## config.mk

```make
export PLATFORM = asap7
export DESIGN_NAME = decode_stage_flat
export DESIGN_NICKNAME = d
export VERILOG_FILES = /design/src/rtl/decode_stage_if.sv /design/src/rtl/decode_stage.sv /design/src/flat_wrapper.sv
export SDC_FILE = /design/constraint.sdc
export NUM_CORES = 1
export LEC_CHECK = 0
export ABC_AREA = 1
export BUFFER_PORTS_ARGS = -buffer_cell BUFx4_ASAP7_75t_R
export CAP_MARGIN = 40
export CORE_UTILIZATION = 35
export CORNER = TC
export CTS_CLUSTER_DIAMETER = 20
export DETAILED_ROUTE_END_ITERATION = 8
export HOLD_SLACK_MARGIN = 10.0
export PLACE_DENSITY_LB_ADDON = 0.1
export SLEW_MARGIN = 20
export SYNTH_ARGS = -nofsm -noshare
export SYNTH_HDL_FRONTEND = slang
export SYNTH_SLANG_ARGS = --single-unit
```

## constraint.sdc

```tcl
# times in ps, capacitances in fF
create_clock -name clk -period 850 [get_ports clk]
set_clock_uncertainty 15 [all_clocks]
set_input_delay 42.5 -clock clk [delete_from_list [all_inputs] [get_ports clk]]
set_output_delay 42.5 -clock clk [all_outputs]
set_load 2 [all_outputs]
```

## src/rtl/decode_stage_if.sv

```systemverilog
// Handshake bundle between fetch, decode_stage and the register-read stage.
interface decode_stage_if #(parameter int XLEN = 32);
  logic            flush;
  logic            in_valid;
  logic            in_ready;
  logic [31:0]     in_inst;
  logic [XLEN-1:0] in_pc;
  logic            out_valid;
  logic            out_ready;
  logic [XLEN-1:0] out_pc;
  logic [6:0]      out_opcode;
  logic [2:0]      out_funct3;
  logic [6:0]      out_funct7;
  logic [4:0]      out_rs1;
  logic [4:0]      out_rs2;
  logic [4:0]      out_rd;
  logic [XLEN-1:0] out_imm;
  logic [3:0]      out_type;
  logic            out_illegal;

  modport slave (
    input  flush, in_valid, in_inst, in_pc, out_ready,
    output in_ready, out_valid, out_pc, out_opcode, out_funct3, out_funct7,
           out_rs1, out_rs2, out_rd, out_imm, out_type, out_illegal
  );

  modport master (
    output flush, in_valid, in_inst, in_pc, out_ready,
    input  in_ready, out_valid, out_pc, out_opcode, out_funct3, out_funct7,
           out_rs1, out_rs2, out_rd, out_imm, out_type, out_illegal
  );
endinterface

```

## src/rtl/decode_stage.sv

```systemverilog
// RV32I/RV64I decode stage: combinational decode into a 2-entry (out + skid) buffer.
module decode_stage #(
  parameter int XLEN = 32
) (
  input logic           clk,
  input logic           rst,
  decode_stage_if.slave bus
);
  localparam bit RV64 = (XLEN == 64);

  localparam logic [6:0] OP_R     = 7'b0110011;
  localparam logic [6:0] OP_IMM   = 7'b0010011;
  localparam logic [6:0] OP_LOAD  = 7'b0000011;
  localparam logic [6:0] OP_STORE = 7'b0100011;
  localparam logic [6:0] OP_BR    = 7'b1100011;
  localparam logic [6:0] OP_LUI   = 7'b0110111;
  localparam logic [6:0] OP_AUIPC = 7'b0010111;
  localparam logic [6:0] OP_JAL   = 7'b1101111;
  localparam logic [6:0] OP_JALR  = 7'b1100111;
  localparam logic [6:0] OP_FENCE = 7'b0001111;
  localparam logic [6:0] OP_SYS   = 7'b1110011;
  localparam logic [6:0] OP_IMM32 = 7'b0011011;
  localparam logic [6:0] OP_R32   = 7'b0111011;

  typedef enum logic [3:0] {
    T_R     = 4'd0,
    T_I     = 4'd1,
    T_LOAD  = 4'd2,
    T_STORE = 4'd3,
    T_BR    = 4'd4,
    T_LUI   = 4'd5,
    T_AUIPC = 4'd6,
    T_JAL   = 4'd7,
    T_JALR  = 4'd8,
    T_FENCE = 4'd9,
    T_SYS   = 4'd10,
    T_I32   = 4'd11,
    T_R32   = 4'd12,
    T_ILL   = 4'd15
  } itype_e;

  typedef struct packed {
    logic [XLEN-1:0] pc;
    logic [6:0]      opcode;
    logic [2:0]      funct3;
    logic [6:0]      funct7;
    logic [4:0]      rs1;
    logic [4:0]      rs2;
    logic [4:0]      rd;
    logic [XLEN-1:0] imm;
    itype_e          typ;
    logic            illegal;
  } dec_t;

  logic [31:0] inst;
  logic [6:0]  opcode, funct7;
  logic [2:0]  funct3;

  assign inst   = bus.in_inst;
  assign opcode = inst[6:0];
  assign funct3 = inst[14:12];
  assign funct7 = inst[31:25];

  // inst[31] sits in the replication so every form works for XLEN=32 and 64.
  logic [XLEN-1:0] imm_i, imm_s, imm_b, imm_u, imm_j, shamt5, shamt6;
  assign imm_i  = {{(XLEN-11){inst[31]}}, inst[30:20]};
  assign imm_s  = {{(XLEN-11){inst[31]}}, inst[30:25], inst[11:7]};
  assign imm_b  = {{(XLEN-12){inst[31]}}, inst[7], inst[30:25], inst[11:8], 1'b0};
  assign imm_u  = {{(XLEN-31){inst[31]}}, inst[30:12], 12'b0};
  assign imm_j  = {{(XLEN-20){inst[31]}}, inst[19:12], inst[20], inst[30:21], 1'b0};
  assign shamt5 = {{(XLEN-5){1'b0}}, inst[24:20]};
  assign shamt6 = {{(XLEN-6){1'b0}}, inst[25:20]};

  logic is_shift, r_bad, sh7_bad, sh6_bad;
  assign is_shift = (funct3 == 3'b001) || (funct3 == 3'b101);
  assign r_bad    = !((funct7 == 7'b0000000) ||
                      (funct7 == 7'b0100000 && (funct3 == 3'b000 || funct3 == 3'b101)));
  // Only the arithmetic right shift may set the 0100000 pattern.
  assign sh7_bad  = !((funct7 == 7'b0000000) || (funct7 == 7'b0100000)) ||
                    (funct7 == 7'b0100000 && funct3 == 3'b001);
  assign sh6_bad  = !((inst[31:26] == 6'b000000) || (inst[31:26] == 6'b010000)) ||
                    (inst[31:26] == 6'b010000 && funct3 == 3'b001);

  itype_e          typ;
  logic [XLEN-1:0] imm;
  logic            bad;

  always_comb begin
    typ = T_ILL;
    imm = '0;
    bad = 1'b0;
    case (opcode)
      OP_R:     begin typ = T_R;   bad = r_bad; end
      OP_R32:   begin typ = T_R32; bad = r_bad || !RV64; end
      OP_IMM: begin
        typ = T_I;
        if (is_shift) begin
          imm = RV64 ? shamt6 : shamt5;
          bad = RV64 ? sh6_bad : sh7_bad;
        end else begin
          imm = imm_i;
        end
      end
      OP_IMM32: begin
        typ = T_I32;
        imm = is_shift ? shamt5 : imm_i;
        bad = !RV64 || (is_shift && sh7_bad);
      end
      OP_LOAD: begin
        typ = T_LOAD;
        imm = imm_i;
        bad = (funct3 == 3'b111) || (!RV64 && (funct3 == 3'b011 || funct3 == 3'b110));
      end
      OP_STORE: begin
        typ = T_STORE;
        imm = imm_s;
        bad = RV64 ? funct3[2] : (funct3 >= 3'b011);
      end
      OP_BR:    begin typ = T_BR;    imm = imm_b; bad = (funct3[2:1] == 2'b01); end
      OP_LUI:   begin typ = T_LUI;   imm = imm_u; end
      OP_AUIPC: begin typ = T_AUIPC; imm = imm_u; end
      OP_JAL:   begin typ = T_JAL;   imm = imm_j; end
      OP_JALR:  begin typ = T_JALR;  imm = imm_i; bad = (funct3 != 3'b000); end
      OP_FENCE: begin typ = T_FENCE; imm = imm_i; end
      OP_SYS:   begin typ = T_SYS;   imm = imm_i; end
      default:  bad = 1'b1;
    endcase
    if (bad) begin
      typ = T_ILL;
      imm = '0;
    end
  end

  dec_t dec;
  always_comb begin
    dec         = '0;
    dec.pc      = bus.in_pc;
    dec.opcode  = opcode;
    dec.funct3  = funct3;
    dec.funct7  = funct7;
    dec.rs1     = inst[19:15];
    dec.rs2     = inst[24:20];
    dec.rd      = inst[11:7];
    dec.imm     = imm;
    dec.typ     = typ;
    dec.illegal = bad;
  end

  // in_ready is the registered skid-empty flag, so out_ready never reaches it combinationally.
  dec_t out_q, skid_q;
  logic out_v, skid_v, accept, drain;

  assign accept = bus.in_valid && !skid_v;
  assign drain  = out_v && bus.out_ready;

  always_ff @(posedge clk) begin
    if (rst) begin
      out_v  <= 1'b0;
      skid_v <= 1'b0;
      out_q  <= '0;
      skid_q <= '0;
    end else if (bus.flush) begin
      out_v  <= 1'b0;
      skid_v <= 1'b0;
    end else if (!out_v || drain) begin
      if (skid_v) begin
        out_q  <= skid_q;
        out_v  <= 1'b1;
        skid_v <= 1'b0;
      end else begin
        out_v <= accept;
        if (accept) out_q <= dec;
      end
    end else if (accept) begin
      skid_q <= dec;
      skid_v <= 1'b1;
    end
  end

  assign bus.in_ready    = !skid_v;
  assign bus.out_valid   = out_v;
  assign bus.out_pc      = out_q.pc;
  assign bus.out_opcode  = out_q.opcode;
  assign bus.out_funct3  = out_q.funct3;
  assign bus.out_funct7  = out_q.funct7;
  assign bus.out_rs1     = out_q.rs1;
  assign bus.out_rs2     = out_q.rs2;
  assign bus.out_rd      = out_q.rd;
  assign bus.out_imm     = out_q.imm;
  assign bus.out_type    = out_q.typ;
  assign bus.out_illegal = out_q.illegal;
endmodule
```

## src/flat_wrapper.sv

```systemverilog
// flat-port wrapper written by rule: the top's interface ports become plain ports
module decode_stage_flat 
#(
  parameter int XLEN = 32
)
  (clk, rst, bus_flush, bus_in_valid, bus_in_inst, bus_in_pc, bus_out_ready, bus_in_ready, bus_out_valid, bus_out_pc, bus_out_opcode, bus_out_funct3, bus_out_funct7, bus_out_rs1, bus_out_rs2, bus_out_rd, bus_out_imm, bus_out_type, bus_out_illegal);
  decode_stage_if #(.XLEN(XLEN)) bus_i ();
  input logic clk;
  input logic rst;
  input wire logic [$bits(bus_i.flush)-1:0] bus_flush;
  input wire logic [$bits(bus_i.in_valid)-1:0] bus_in_valid;
  input wire logic [$bits(bus_i.in_inst)-1:0] bus_in_inst;
  input wire logic [$bits(bus_i.in_pc)-1:0] bus_in_pc;
  input wire logic [$bits(bus_i.out_ready)-1:0] bus_out_ready;
  output wire logic [$bits(bus_i.in_ready)-1:0] bus_in_ready;
  output wire logic [$bits(bus_i.out_valid)-1:0] bus_out_valid;
  output wire logic [$bits(bus_i.out_pc)-1:0] bus_out_pc;
  output wire logic [$bits(bus_i.out_opcode)-1:0] bus_out_opcode;
  output wire logic [$bits(bus_i.out_funct3)-1:0] bus_out_funct3;
  output wire logic [$bits(bus_i.out_funct7)-1:0] bus_out_funct7;
  output wire logic [$bits(bus_i.out_rs1)-1:0] bus_out_rs1;
  output wire logic [$bits(bus_i.out_rs2)-1:0] bus_out_rs2;
  output wire logic [$bits(bus_i.out_rd)-1:0] bus_out_rd;
  output wire logic [$bits(bus_i.out_imm)-1:0] bus_out_imm;
  output wire logic [$bits(bus_i.out_type)-1:0] bus_out_type;
  output wire logic [$bits(bus_i.out_illegal)-1:0] bus_out_illegal;
  assign bus_i.flush = bus_flush;
  assign bus_i.in_valid = bus_in_valid;
  assign bus_i.in_inst = bus_in_inst;
  assign bus_i.in_pc = bus_in_pc;
  assign bus_i.out_ready = bus_out_ready;
  assign bus_in_ready = bus_i.in_ready;
  assign bus_out_valid = bus_i.out_valid;
  assign bus_out_pc = bus_i.out_pc;
  assign bus_out_opcode = bus_i.out_opcode;
  assign bus_out_funct3 = bus_i.out_funct3;
  assign bus_out_funct7 = bus_i.out_funct7;
  assign bus_out_rs1 = bus_i.out_rs1;
  assign bus_out_rs2 = bus_i.out_rs2;
  assign bus_out_rd = bus_i.out_rd;
  assign bus_out_imm = bus_i.out_imm;
  assign bus_out_type = bus_i.out_type;
  assign bus_out_illegal = bus_i.out_illegal;
  decode_stage #(.XLEN(XLEN)) u_core (.clk(clk), .rst(rst), .bus(bus_i));
endmodule
```

# [After elaboration in Yosys (flattened, before gate mapping)]
# Cells that the tools add are included.
[totals] input_bits=69 wordCells=83 out_inout_bits=103 regBits=204
[op_classes] n_lt_le_gt_ge=1 n_eq_ne=20 n_mux=10 n_bitwise=2 reduce_logical=28
[ops] op="$mux 101" count=2
[ops] op="$pmux 32 s6" count=1
[ops] op="$mux 32" count=2
[ops] op="$pmux 4 s13" count=1
[ops] op="$eq 7x6->1 const B" count=5
[ops] op="$eq 7x7->1 const B" count=4
[ops] op="$eq 7x5->1 const B" count=3
[ops] op="$eq 3x3->1 const B" count=3
[ops] op="$logic_or 1x1->1" count=8
[ops] op="$eq 7x2->1 const B" count=1
[ops] op="$eq 7x4->1 const B" count=1
[ops] op="$logic_not 7->1" count=1
[ops] op="$pmux 1 s7" count=1
[ops] op="$reduce_and 3->1" count=2
[ops] op="$reduce_or 2->1" count=3
[ops] op="$reduce_or 5->1" count=1
[ops] op="$logic_and 1x1->1" count=4
[ops] op="$logic_not 1->1" count=4
[ops] op="$mux 4" count=1
[ops] op="$reduce_or 4->1" count=1
[ops] op="$eq 3x1->1 const B" count=1
[ops] op="$eq 3x2->1 const B" count=1
[ops] op="$ge 3x2->1 const B" count=1
[ops] op="$logic_not 3->1" count=1
[ops] op="6 further kinds" count=8

# [Depth between registers and ports, before layout]
# Gate-level depths: netlist of the first run.
[depth] depth_word=9 depth_mapped=14 depth_no_buf=11

# [Worst setup path after synthesis of the first run]
# Ideal clock, no wire load.
[synth_timing] path_kind="register to register" startpoint="register u_core.skid_v" endpoint="register u_core.out_q, in the netlist u_core.bus.out_funct3[0]" t_required_ps=817.0 path_stages_with_launch=9 setup_ps=18.0 synth_period_minus_slack_ps=325.9 path_buffers=3 arrival_ps=292.9 path_slack_ps=524.1 cell_sequence="DFFHQNx1 -> BUFx2 -> INVx2 -> OA21x2 -> OA21x2 -> INVx1 -> BUFx2 -> BUFx2 -> OA21x2"
[synth_between] elab_chain_len=4 word_cells_on_any_way=5 cone_classes="1 x mux; 4 x reduce/logical"
[synth_rtl] item="from (decl)" line="decode_stage.sv:151" text="logic out_v, skid_v, accept, drain;"
[synth_rtl] item="from (signal assigned)" line="decode_stage.sv:159" text="skid_v <= 1'b0;"
[synth_rtl] item="from (signal assigned)" line="decode_stage.sv:164" text="skid_v <= 1'b0;"
[synth_rtl] item="from (signal assigned)" line="decode_stage.sv:169" text="skid_v <= 1'b0;"
[synth_rtl] item="$logic_not 1->1" line="decode_stage.sv:153" text="assign accept = bus.in_valid && !skid_v;"
[synth_rtl] item="$logic_and 1x1->1" line="decode_stage.sv:153"
[synth_rtl] item="$reduce_bool 2->1 (no line)"
[synth_rtl] item="$reduce_and 3->1 (no line)"
[synth_rtl] item="to (signal assigned)" line="decode_stage.sv:167" text="out_q <= skid_q;"
[synth_rtl] item="to (decl)" line="decode_stage.sv:150" text="dec_t out_q, skid_q;"
# Several ways; a longest one is shown, not always the timed one.
# A chain may end at the register's enable or synchronous reset.

# [Worst setup path after layout of the first run]
[layout_timing] startpoint="register u_core.skid_v" endpoint="register u_core.out_q, in the netlist u_core.bus.out_imm[9]"
# Same word-level chain as after synthesis.

==> flow_metrics.env, run 1 <==
export IMPL_cp_max_fo=88
export IMPL_via_per_inst=6.90
export IMPL_ir_drop_uv=2080
export IMPL_drc=0
export IMPL_rsz0062_at_grt="false"
export IMPL_whs_ps=14.0
export IMPL_track_usage_pct=8.31
export IMPL_r2r_end="u_core.bus.out_imm[9]$_SDFFE_PP0P_"
export IMPL_endpoint_kind="register"
export IMPL_min_path_cells=5
export IMPL_drt_m2_wl_um=1740
export IMPL_worstSetupPathType="reg -> reg"
export IMPL_die_x_um=23.4
export IMPL_placementRows=78
export IMPL_first_pass_iters=4
export IMPL_diodes=0
export IMPL_leakage_nw=191
export IMPL_setup_violations=0
export IMPL_cp_arrival_ps=566
export IMPL_r2r_start="u_core.skid_v$_SDFFE_PP0P_"
export IMPL_dp_final_hpwl_um=2590
export IMPL_start_kind="register"
export IMPL_ys_seq_elements=204
export IMPL_grt_pass1_vias=10656
export IMPL_clock_power_share_pct=37.8
export IMPL_gp_congestion=0.562
export IMPL_reg2reg_slack_ps=335
export IMPL_grt_overflow=0
export IMPL_maxSlewHeadroom_pct=33.7
export IMPL_max_stage_delay_ps=103
export IMPL_drive_above_1_share_pct=38.6
export IMPL_finalHoldViolations=0
export IMPL_worstRegToRegCells=8
export IMPL_async_flop_share_pct=0
export IMPL_setup_tns_ps=0
export IMPL_die_area_um2=546
export IMPL_slew_viol_final=0
export IMPL_cts_made_buffers=14
export IMPL_hold_class="in -> reg"
export IMPL_p_sw_w=0.000162
export IMPL_clock_root_buffer="BUFx8"
export IMPL_syn_nets=1344
export IMPL_antenna_left=0
export IMPL_wl_per_cell_um=2.28
export IMPL_drtIter0Drc=168
export IMPL_fin_nets=1572
export IMPL_io_pins=172
export IMPL_synth_flop_cell="DFFHQNx1"
export IMPL_initial_core_util_pct=35.6
export IMPL_internal_power_w=0.000489
export IMPL_p_comb_share_pct=16.0
export IMPL_grt_pass1_wl_um=5820
export IMPL_clockBufferDepth=3
export IMPL_path_clk_slew_ps=16
export IMPL_area_delta_synth_final_pct=21.0
export IMPL_syn_inst=1275
export IMPL_h_tree_depth=1
export IMPL_synth_cell_types=27
export IMPL_fin_crit_sh_pct=60.6
export IMPL_hold_start="bus_in_inst[7]"
export IMPL_powerDensity_mw_per_mm2=3370
export IMPL_final_common_cell="DFFHQNx1"
export IMPL_tightest_slew_ps=212
export IMPL_switching_share_pct=24.9
export IMPL_synth_yosys_seq_area_share_pct=37.2
export IMPL_postCtsSetupBuffers=0
export IMPL_maxCapViolations=0
export IMPL_cpMaxStageDelayCell="DFFHQNx3"
export IMPL_path_cells="INVx3 -> OA21x2 -> OA21x2 -> INVx4 -> BUFx6f -> AOI21x1 -> OAI21x1 -> AOI21x1"
export IMPL_cts_tree="done"
export IMPL_io_buffers=171
export IMPL_postSynthAreaPerCell_um2=0.125
export IMPL_grt_max_degree=107
export IMPL_syn_cell_area_um2=160
export IMPL_p_seq_share_pct=46.2
export IMPL_final_cell_mix="DFFHQNx1, BUFx4, OA21x2"
export IMPL_ys_warn_count=1
export IMPL_vias=11499
export IMPL_fmax_mhz=1940
export IMPL_fill_cells=2260
export IMPL_layout_min_cycle_time_ps=515
export IMPL_die_h_um=23.4
export IMPL_wl_m4_um=232
export IMPL_clock_sinks=204
export IMPL_critical_path_required_ps=901
export IMPL_route_m3_wl_um=1710
export IMPL_min_to="u_core.skid_q[37]$_SDFFE_PP0P_"
export IMPL_clock_latency_ps=81
export IMPL_wirelength_um=3800
export IMPL_status="completed"
export IMPL_core_area_um2=449
## how the worst max path moves through the flow
stage | startpoint | to | slack (ps) | cells after the start
4_1_cts | u_core.skid_v$_SDFFE_PP0P_ | u_core.bus.out_imm[9]$_SDFFE_PP0P_ | 346 | 8
2_1_floorplan | u_core.skid_v$_SDFFE_PP0P_ | u_core.bus.out_funct3[0]$_SDFFE_PP0P_ | 524 | 8
6_report | u_core.skid_v$_SDFFE_PP0P_ | u_core.bus.out_imm[9]$_SDFFE_PP0P_ | 335 | 8
3_5_place_dp | bus_in_inst[4] | u_core.bus.out_imm[29]$_SDFFE_PP0P_ | 333 | 11
5_1_grt | u_core.skid_v$_SDFFE_PP0P_ | u_core.bus.out_imm[9]$_SDFFE_PP0P_ | 315 | 8
3_3_place_gp | bus_in_inst[4] | u_core.bus.out_imm[2]$_SDFFE_PP0P_ | 339 | 11
## cells by family after synthesis
logic type	after synthesis	synth area share, %
compound gates	514	34.1
simple gates	314	19.5
buf+inv	243	9.10
flops	204	37.2
## layout make-up
type | instances | area, um^2 | share of cell area, %
Multi-Input combinational cell | 828 | 85.8 | 44.3
Sequential cell | 204 | 59.5 | 30.8
Timing Repair Buffer | 315 | 31.3 | 16.2
Inverter | 140 | 6.44 | 3.33
Clock buffer | 22 | 5.64 | 2.92
Tap cell | 156 | 4.55 | 2.35
Clock inverter | 2 | 0.175 | 0.0904
## power groups by stage
stage	clock (W)	sequential [W]	combinational (W)
floorplan	0	0.000310	0.0000646
global placement	0	0.000310	0.0000927
detailed placement	0	0.000310	0.0000948
CTS	0.000252	0.000301	0.000104
global route	0.000260	0.000300	0.000110
finish	0.000246	0.000301	0.000104
## metrics by stage
stage	cells	setup WS (ps)	cell area, um^2	util [%]	total power (W)
global route	1667	315	193	43.1	0.000670
floorplan	1275	524	160	-	0.000374
global placement	1511	339	175	38.9	0.000403
CTS	1660	346	192	42.7	0.000657
detailed placement	1520	333	178	39.5	0.000405
finish	1667	335	193	43.1	0.000652
## synth_stat cells (10+ instances only)
| cell | number | share of area (%) |
|---|---|---|
| DFFHQNx1 | 204 | 37 |
| OA21x2 | 167 | 11 |
| AOI21x1 | 137 | 10 |
| INVx1 | 132 | 3.6 |
| NAND2x1 | 127 | 7.0 |
| NOR2x1 | 121 | 6.6 |
| AO21x1 | 103 | 5.6 |
| BUFx2 | 90 | 4.1 |
| OAI21x1 | 61 | 4.5 |
| OA211x2 | 44 | 3.2 |
| NOR3x1 | 17 | 1.7 |
| NAND3x1 | 14 | 1.4 |
| AND3x1 | 10 | 0.55 |
| NOR2x2 | 10 | 0.91 |
## worst max-delay path: cells and delay by family (launching register included)
family	cells	cell delay, ps
AOI/OAI and AO/OA	5	136
buffers and inverters	3	199
DFF	1	103
## per-layer routing
| metal | vias to the layer above | GRT usage [%] | part of all wire, % |
|---|---|---|---|
| M5 | 0 | 1.58 | 3.2 |
| M4 | 110 | 1.88 | 6.1 |
| M6 | 0 | 0 | 0 |
| M3 | 431 | 15.6 | 45 |
| M1 | 4649 | - | - |
| M7 | - | 0 | 0 |
| M2 | 6309 | 21.5 | 46 |
## flip-flops by register name, indices dropped and copies added, names as in the netlist, 3 cells and up
| name | flops |
|---|---|
| u_core.skid_q | 101 |
| u_core.bus.out_imm | 32 |
| u_core.bus.out_pc | 32 |
| u_core.bus.out_funct7 | 7 |
| u_core.bus.out_opcode | 7 |
| u_core.bus.out_rd | 5 |
| u_core.bus.out_rs1 | 5 |
| u_core.bus.out_rs2 | 5 |
| u_core.bus.out_type | 4 |
| u_core.bus.out_funct3 | 3 |
## repair_timing
action,in CTS,in global routing
hold buffers,116,3
gates resized for setup,0,0
hold endpoints to repair,165,3
Power figures use the tool's default switching activity.
==> inputs of run 2 (changes only) <==
--- a/config.mk
+++ b/config.mk
@@ -5,7 +5,7 @@
 export SDC_FILE = /design/constraint.sdc
 export NUM_CORES = 1
 export LEC_CHECK = 0
-export ABC_AREA = 1
+export ABC_AREA = 0
 export BUFFER_PORTS_ARGS = -buffer_cell BUFx4_ASAP7_75t_R
 export CAP_MARGIN = 40
 export CORE_UTILIZATION = 35
==> constraint.sdc (replaced) <==
# times in ps, capacitances in fF
create_clock -name clk -period 534 [get_ports clk]
set_clock_uncertainty 15 [all_clocks]
set_input_delay 26.7 -clock clk [delete_from_list [all_inputs] [get_ports clk]]
set_output_delay 26.7 -clock clk [all_outputs]
set_load 2 [all_outputs]
==> run 2 against run 1 <==
Cell area decreased by 2.4%; flip-flop and latch count unchanged; register-to-register slack got worse by 210 ps; sequential power increased by 61%; largest cell class unchanged.
==> flow_metrics.env, run 2 <==
export IMPL_status="completed"
export IMPL_synth_cell_types=36
export IMPL_fmax_mhz=2450
export IMPL_ys_warn_count=1
export IMPL_fill_cells=2070
export IMPL_leakage_nw=181
export IMPL_clock_latency_ps=100
export IMPL_die_area_um2=498
export IMPL_syn_inst=1079
export IMPL_die_h_um=22.3
export IMPL_synth_top_area_share_pct=41.2
export IMPL_crit_path_end="u_core.skid_q[42]$_SDFFE_PP0P_"
export IMPL_cp_max_fo=43
export IMPL_synth_common_cells="DFFHQNx1, OA211x2, NAND2x1"
export IMPL_syn_cell_area_um2=144
export IMPL_io_pins=172
export IMPL_gp_congestion=0.572
export IMPL_drc=0
export IMPL_grt_pass1_wl_um=6010
export IMPL_via_per_inst=7.24
export IMPL_start_kind="register"
export IMPL_postCtsSetupBuffers=0
export IMPL_crit_start="u_core.skid_v$_SDFFE_PP0P_"
export IMPL_maxCapViolations=0
export IMPL_placementRows=74
export IMPL_async_flop_share_pct=0
export IMPL_setup_violations=0
export IMPL_reg2reg_slack_ps=126
export IMPL_vias=11984
export IMPL_cts_resized=0
export IMPL_clock_sinks=204
export IMPL_worstRegToRegCells=7
export IMPL_dp_final_hpwl_um=2410
export IMPL_die_x_um=22.3
export IMPL_cts_made_buffers=26
export IMPL_layout_min_cycle_time_ps=408
export IMPL_finalHoldViolations=0
export IMPL_fin_ws_ps=126
export IMPL_endpoint_kind="register"
export IMPL_synth_top_area_cell="DFFHQNx1"
export IMPL_critical_path_required_ps=603
export IMPL_synth_comb_area_leader="compound AO/OA/AOI/OAI gates"
export IMPL_maxSlewHeadroom_pct=26.6
export IMPL_powerDensity_mw_per_mm2=5420
export IMPL_multi_input_comb_area_um2=71.6
export IMPL_clock_root_buffer="BUFx4"
export IMPL_postSynthAreaPerCell_um2=0.134
export IMPL_grt_pass1_vias=10890
export IMPL_synth_flop_cell="DFFHQNx1"
export IMPL_grt_overflow=0
export IMPL_final_util_pct=46.7
export IMPL_yosys_area_share_simple_pct=16.9
export IMPL_wl_per_cell_um=2.39
export IMPL_track_usage_pct=9.25
export IMPL_cts_tree="done"
export IMPL_setup_tns_ps=0
export IMPL_rsz0062_at_grt="false"
export IMPL_synth_area_top_cells="DFFHQNx1, OA211x2, AOI211x1"
export IMPL_synth_compound_area_share_pct=32.6
export IMPL_diodes=0
export IMPL_synth_xor_area_share_pct=0
export IMPL_cp_arrival_ps=477
export IMPL_path_clk_slew_ps=16
export IMPL_io_buffers=171
export IMPL_top_register="u_core.skid_q"
export IMPL_grt_max_degree=63
export IMPL_h_tree_depth=1
export IMPL_syn_nets=1148
export IMPL_tightest_slew_ps=235
export IMPL_worstSetupPathType="reg -> reg"
export IMPL_drtIter0Drc=216
export IMPL_first_pass_iters=4
export IMPL_clockBufferDepth=3
export IMPL_final_seq_area_um2=59.5
export IMPL_synthAdderAreaFrac_pct=0
export IMPL_pre_cts_slack_ps=129
export IMPL_r2r_start="u_core.skid_v$_SDFFE_PP0P_"
export IMPL_antenna_left=0
export IMPL_wirelength_um=3950
export IMPL_slew_viol_final=0
export IMPL_drive_above_1_share_pct=51.5
export IMPL_fin_crit_sh_pct=76.4
export IMPL_core_area_um2=405
export IMPL_area_delta_synth_final_pct=30.7
export IMPL_initial_core_util_pct=35.7
export IMPL_fin_area_um2=189
export IMPL_r2r_end="u_core.skid_q[42]$_SDFFE_PP0P_"
export IMPL_ir_drop_uv=1630
export IMPL_yosysMostFrequentCell="DFFHQNx1"
export IMPL_final_cell_mix="BUFx2, DFFHQNx1, BUFx4"
export IMPL_place_area_um2=161
export IMPL_synth_yosys_seq_area_share_pct=41.2
export IMPL_fin_nets=1562
export IMPL_final_common_cell="BUFx2"
export IMPL_ys_seq_elements=204
export IMPL_largest_register_ffs=101
export IMPL_hold_class="in -> reg"
[run 2: cell count changes after synthesis, moves of 14 or more]
| cell | change |
|---|---|
| AO32x1 | +20 |
| NAND3x1 | -14 |
| OA211x2 | +90 |
| AOI21x1 | -128 |
| AOI211x1 | +65 |
| AND3x1 | +26 |
| NOR2x1 | -97 |
| OA21x2 | -105 |
| NOR3x1 | -16 |
| AO21x1 | -70 |
| OR3x1 | +32 |
| OAI21x1 | -40 |
[run 2: per-layer routing]
| layer | GRT usage (%) | vias up | wire length (um) | share of wire, % |
|---|---|---|---|---|
| M1 | - | 4639 | - | - |
| M4 | 1.93 | 135 | 271 | 6.9 |
| M7 | 0 | - | 0 | 0 |
| M3 | 17.3 | 603 | 1800 | 45 |
| M6 | 0 | 0 | 0 | 0 |
| M2 | 23.8 | 6607 | 1760 | 45 |
| M5 | 2.18 | 0 | 125 | 3.2 |
[run 2: report_power, final]
group          total [W]  internal (W)  switching, W
Combinational   0.000167     0.0000879     0.0000791
Sequential      0.000486      0.000475     0.0000102
Clock           0.000371      0.000203      0.000168
Total            0.00102      0.000766      0.000257
[run 2: what timing repair did]
item / 4_1_cts / 5_1_grt
hold buffers: 272 / 30
hold endpoints to repair: 200 / 43
endpoints found under the setup margin: 0 / 0
[run 2: worst min path at each step]
stage	start	to	slack, ps	cells past startpoint
6_report	bus_in_pc[11]	u_core.bus.out_pc[11]$_SDFFE_PP0P_	15	7
2_1_floorplan	bus_flush	u_core.bus.out_valid$_SDFFE_PP0P_	26	2
4_1_cts	bus_in_valid	u_core.skid_v$_SDFFE_PP0P_	-26	5
5_1_grt	bus_in_pc[11]	u_core.bus.out_pc[11]$_SDFFE_PP0P_	10	7
3_3_place_gp	u_core.skid_q[4]$_SDFFE_PP0P_	u_core.skid_q[4]$_SDFFE_PP0P_	43	1
3_5_place_dp	u_core.bus.out_pc[3]$_SDFFE_PP0P_	u_core.bus.out_pc[3]$_SDFFE_PP0P_	43	1
[run 2: cell type report]
cell class,instances,area share [%]
inverters,121,2.83
multi-input cells,648,37.9
flip-flops and latches,204,31.5
clock inverters,1,0.0386
repair buffers,492,22.2
clock buffers,42,3.15
well taps,148,2.29
[run 2: kinds of logic (layout without fill, tap and decap cells)]
group | count (synthesis) | after routing
AND/OR/NAND/NOR | 272 | 272
flip-flops | 204 | 204
buffers and inverters | 227 | 656
AO/OA/AOI/OAI | 376 | 376
[run 2: metrics by stage]
| step | power (W) | cells | hold slack, ps |
|---|---|---|---|
| final | 0.00102 | 1656 | 15.5 |
| after detailed placement | 0.000636 | 1311 | 42.8 |
| after global routing | 0.00105 | 1656 | 10.0 |
| after global placement | 0.000636 | 1309 | 42.6 |
| after CTS | 0.00103 | 1626 | -26.1 |
| after floorplan | 0.000583 | 1079 | 26.3 |
[run 2: worst max-delay path, stage by stage (launching register included)]
cell	delay (ps)
DFFHQNx3	68
BUFx3	56
INVx1	26
OR5x1	67
BUFx3	54
NAND2x1	26
OA211x2	30
BUFx2	19
==> inputs of run 3 (changes only) <==
--- a/config.mk
+++ b/config.mk
@@ -5,7 +5,7 @@
 export SDC_FILE = /design/constraint.sdc
 export NUM_CORES = 1
 export LEC_CHECK = 0
-export ABC_AREA = 0
+export ABC_AREA = 1
 export BUFFER_PORTS_ARGS = -buffer_cell BUFx4_ASAP7_75t_R
 export CAP_MARGIN = 40
 export CORE_UTILIZATION = 35
==> constraint.sdc (replaced) <==
# times in ps, capacitances in fF
create_clock -name clk -period 420 [get_ports clk]
set_clock_uncertainty 15 [all_clocks]
set_input_delay 21 -clock clk [delete_from_list [all_inputs] [get_ports clk]]
set_output_delay 21 -clock clk [all_outputs]
set_load 2 [all_outputs]
==> run 3 against run 2 <==
Setup slack got worse by 85 ps; power grew 25%; clock-buffer cell count is 20 lower; highest routed layer unchanged; critical path type unchanged; sequential power is 25% higher; combinational power up 32%; hold slack got worse by 4.5 ps.
==> flow_metrics.env, run 3 (synthesized netlist as in run 1, its figures left out) <==
export IMPL_tightest_slew_ps=220
export IMPL_wl_m4_um=255
export IMPL_grt_pass1_wl_um=6050
export IMPL_drive_above_1_share_pct=42.8
export IMPL_io_buffers=171
export IMPL_leakage_nw=197
export IMPL_vias=11851
export IMPL_rsz0062_at_grt="false"
export IMPL_grt_max_degree=141
export IMPL_final_cell_mix="BUFx2, DFFHQNx1, BUFx4"
export IMPL_critical_path_required_ps=474
export IMPL_worstRegToRegCells=6
export IMPL_clockBufferDepth=3
export IMPL_endpoint_kind="register"
export IMPL_maxSlewHeadroom_pct=31.4
export IMPL_dp_final_hpwl_um=2570
export IMPL_die_x_um=23.4
export IMPL_dp_cells=1526
export IMPL_route_m3_wl_um=1810
export IMPL_gp_congestion=0.537
export IMPL_drt_m2_wl_um=1740
export IMPL_fin_cells=1776
export IMPL_cts_made_buffers=14
export IMPL_place_area_um2=177
export IMPL_diodes=0
export IMPL_maxCapViolations=0
export IMPL_drtIter0Drc=131
export IMPL_whs_ps=11.0
export IMPL_fill_cells=2382
export IMPL_slew_viol_final=0
export IMPL_crit_path_end="u_core.bus.out_rs2[2]$_SDFFE_PP0P_"
export IMPL_r2r_start="u_core.skid_v$_SDFFE_PP0P_"
export IMPL_grt_pass1_vias=11243
export IMPL_fin_area_um2=200
export IMPL_final_util_pct=44.4
export IMPL_setup_violations=0
export IMPL_placementRows=78
export IMPL_crit_start="u_core.skid_v$_SDFFE_PP0P_"
export IMPL_clock_latency_ps=83
export IMPL_core_area_um2=449
export IMPL_clock_root_buffer="BUFx8"
export IMPL_cts_tree="done"
export IMPL_initial_core_util_pct=35.6
export IMPL_setup_tns_ps=0
export IMPL_largest_register_ffs=101
export IMPL_die_h_um=23.4
export IMPL_wirelength_um=3920
export IMPL_wl_per_cell_um=2.21
export IMPL_drc=0
export IMPL_antenna_left=0
export IMPL_start_kind="register"
export IMPL_finalHoldViolations=0
export IMPL_hold_class="in -> reg"
export IMPL_final_common_cell="BUFx2"
export IMPL_worstSetupPathType="reg -> reg"
export IMPL_clock_sinks=204
export IMPL_powerDensity_mw_per_mm2=6400
export IMPL_postCtsSetupBuffers=0
export IMPL_io_pins=172
export IMPL_layout_min_cycle_time_ps=380
export IMPL_h_tree_depth=1
export IMPL_path_clk_slew_ps=16
export IMPL_reg2reg_slack_ps=40
export IMPL_cp_arrival_ps=434
export IMPL_fmax_mhz=2630
export IMPL_via_per_inst=6.67
export IMPL_die_area_um2=546
export IMPL_status="completed"
export IMPL_grt_overflow=0
export IMPL_cp_max_fo=73
export IMPL_ir_drop_uv=4790
export IMPL_track_usage_pct=8.62
export IMPL_top_register="u_core.skid_q"
export IMPL_fin_nets=1683
export IMPL_first_pass_iters=4
export IMPL_fin_crit_sh_pct=90.4
export IMPL_area_delta_synth_final_pct=24.9
export IMPL_r2r_end="u_core.bus.out_rs2[2]$_SDFFE_PP0P_"
==> run 3: repair_timing <==
| item | CTS | global route |
|---|---|---|
| hold buffers | 224 | 2 |
| endpoints found under the hold margin | 177 | 22 |
| gates resized for setup | 0 | 0 |
==> run 3: worst max-delay path, stage by stage, from the launching register on <==
cell and delay (ps):
DFFHQNx3 76, BUFx10 41, BUFx24 66, NOR2x1 23, AO21x1 19, BUFx2 18
OA21x2 19
==> run 3: final cells by class <==
cell class / instances / area, um^2 / share of cell area, %
Inverter: 140 / 6.44 / 3.23
Tap cell: 156 / 4.55 / 2.28
Timing Repair Buffer: 426 / 38.3 / 19.2
Clock buffer: 22 / 4.93 / 2.47
Sequential cell: 204 / 59.5 / 29.8
Multi-Input combinational cell: 828 / 85.8 / 43.0
==> run 3: how the worst min path moves through the flow <==
| stage | from | endpoint | cells after the start |
|---|---|---|---|
| 2_1_floorplan | bus_out_ready | u_core.skid_v$_SDFFE_PP0P_ | 2 |
| 3_3_place_gp | u_core.skid_q[64]$_SDFFE_PP0P_ | u_core.skid_q[64]$_SDFFE_PP0P_ | 1 |
| 3_5_place_dp | u_core.skid_q[64]$_SDFFE_PP0P_ | u_core.skid_q[64]$_SDFFE_PP0P_ | 1 |
| 4_1_cts | bus_in_inst[7] | u_core.bus.out_rd[0]$_SDFFE_PP0P_ | 5 |
| 5_1_grt | bus_in_inst[2] | u_core.skid_q[64]$_SDFFE_PP0P_ | 6 |
| 6_report | rst | u_core.bus.out_type[3]$_SDFFE_PP0P_ | 5 |
==> run 3: power by group <==
part	total, W	switching, W	internal [W]	leakage (nW)
clock	0.000446	0.000208	0.000238	7.40
sequential	0.000609	0.00000762	0.000602	45.2
combinational	0.000221	0.000107	0.000113	144
total	0.00128	0.000323	0.000953	197
==> run 3: per-layer routing <==
metal  GRT usage [%]  share of wire, %
M7                 0                 0
M6                 0                 0
M5              1.64               2.9
M4              2.19               6.5
M3              16.7                46
M2              21.5                44
==> run 3: metrics by stage <==
stage                     power (W)  worst slack [ps]
after CTS                   0.00129              81.3
final                       0.00128              40.4
after global placement     0.000816              54.5
after floorplan            0.000757              94.1
after global routing        0.00131              35.3
after detailed placement   0.000818              51.4
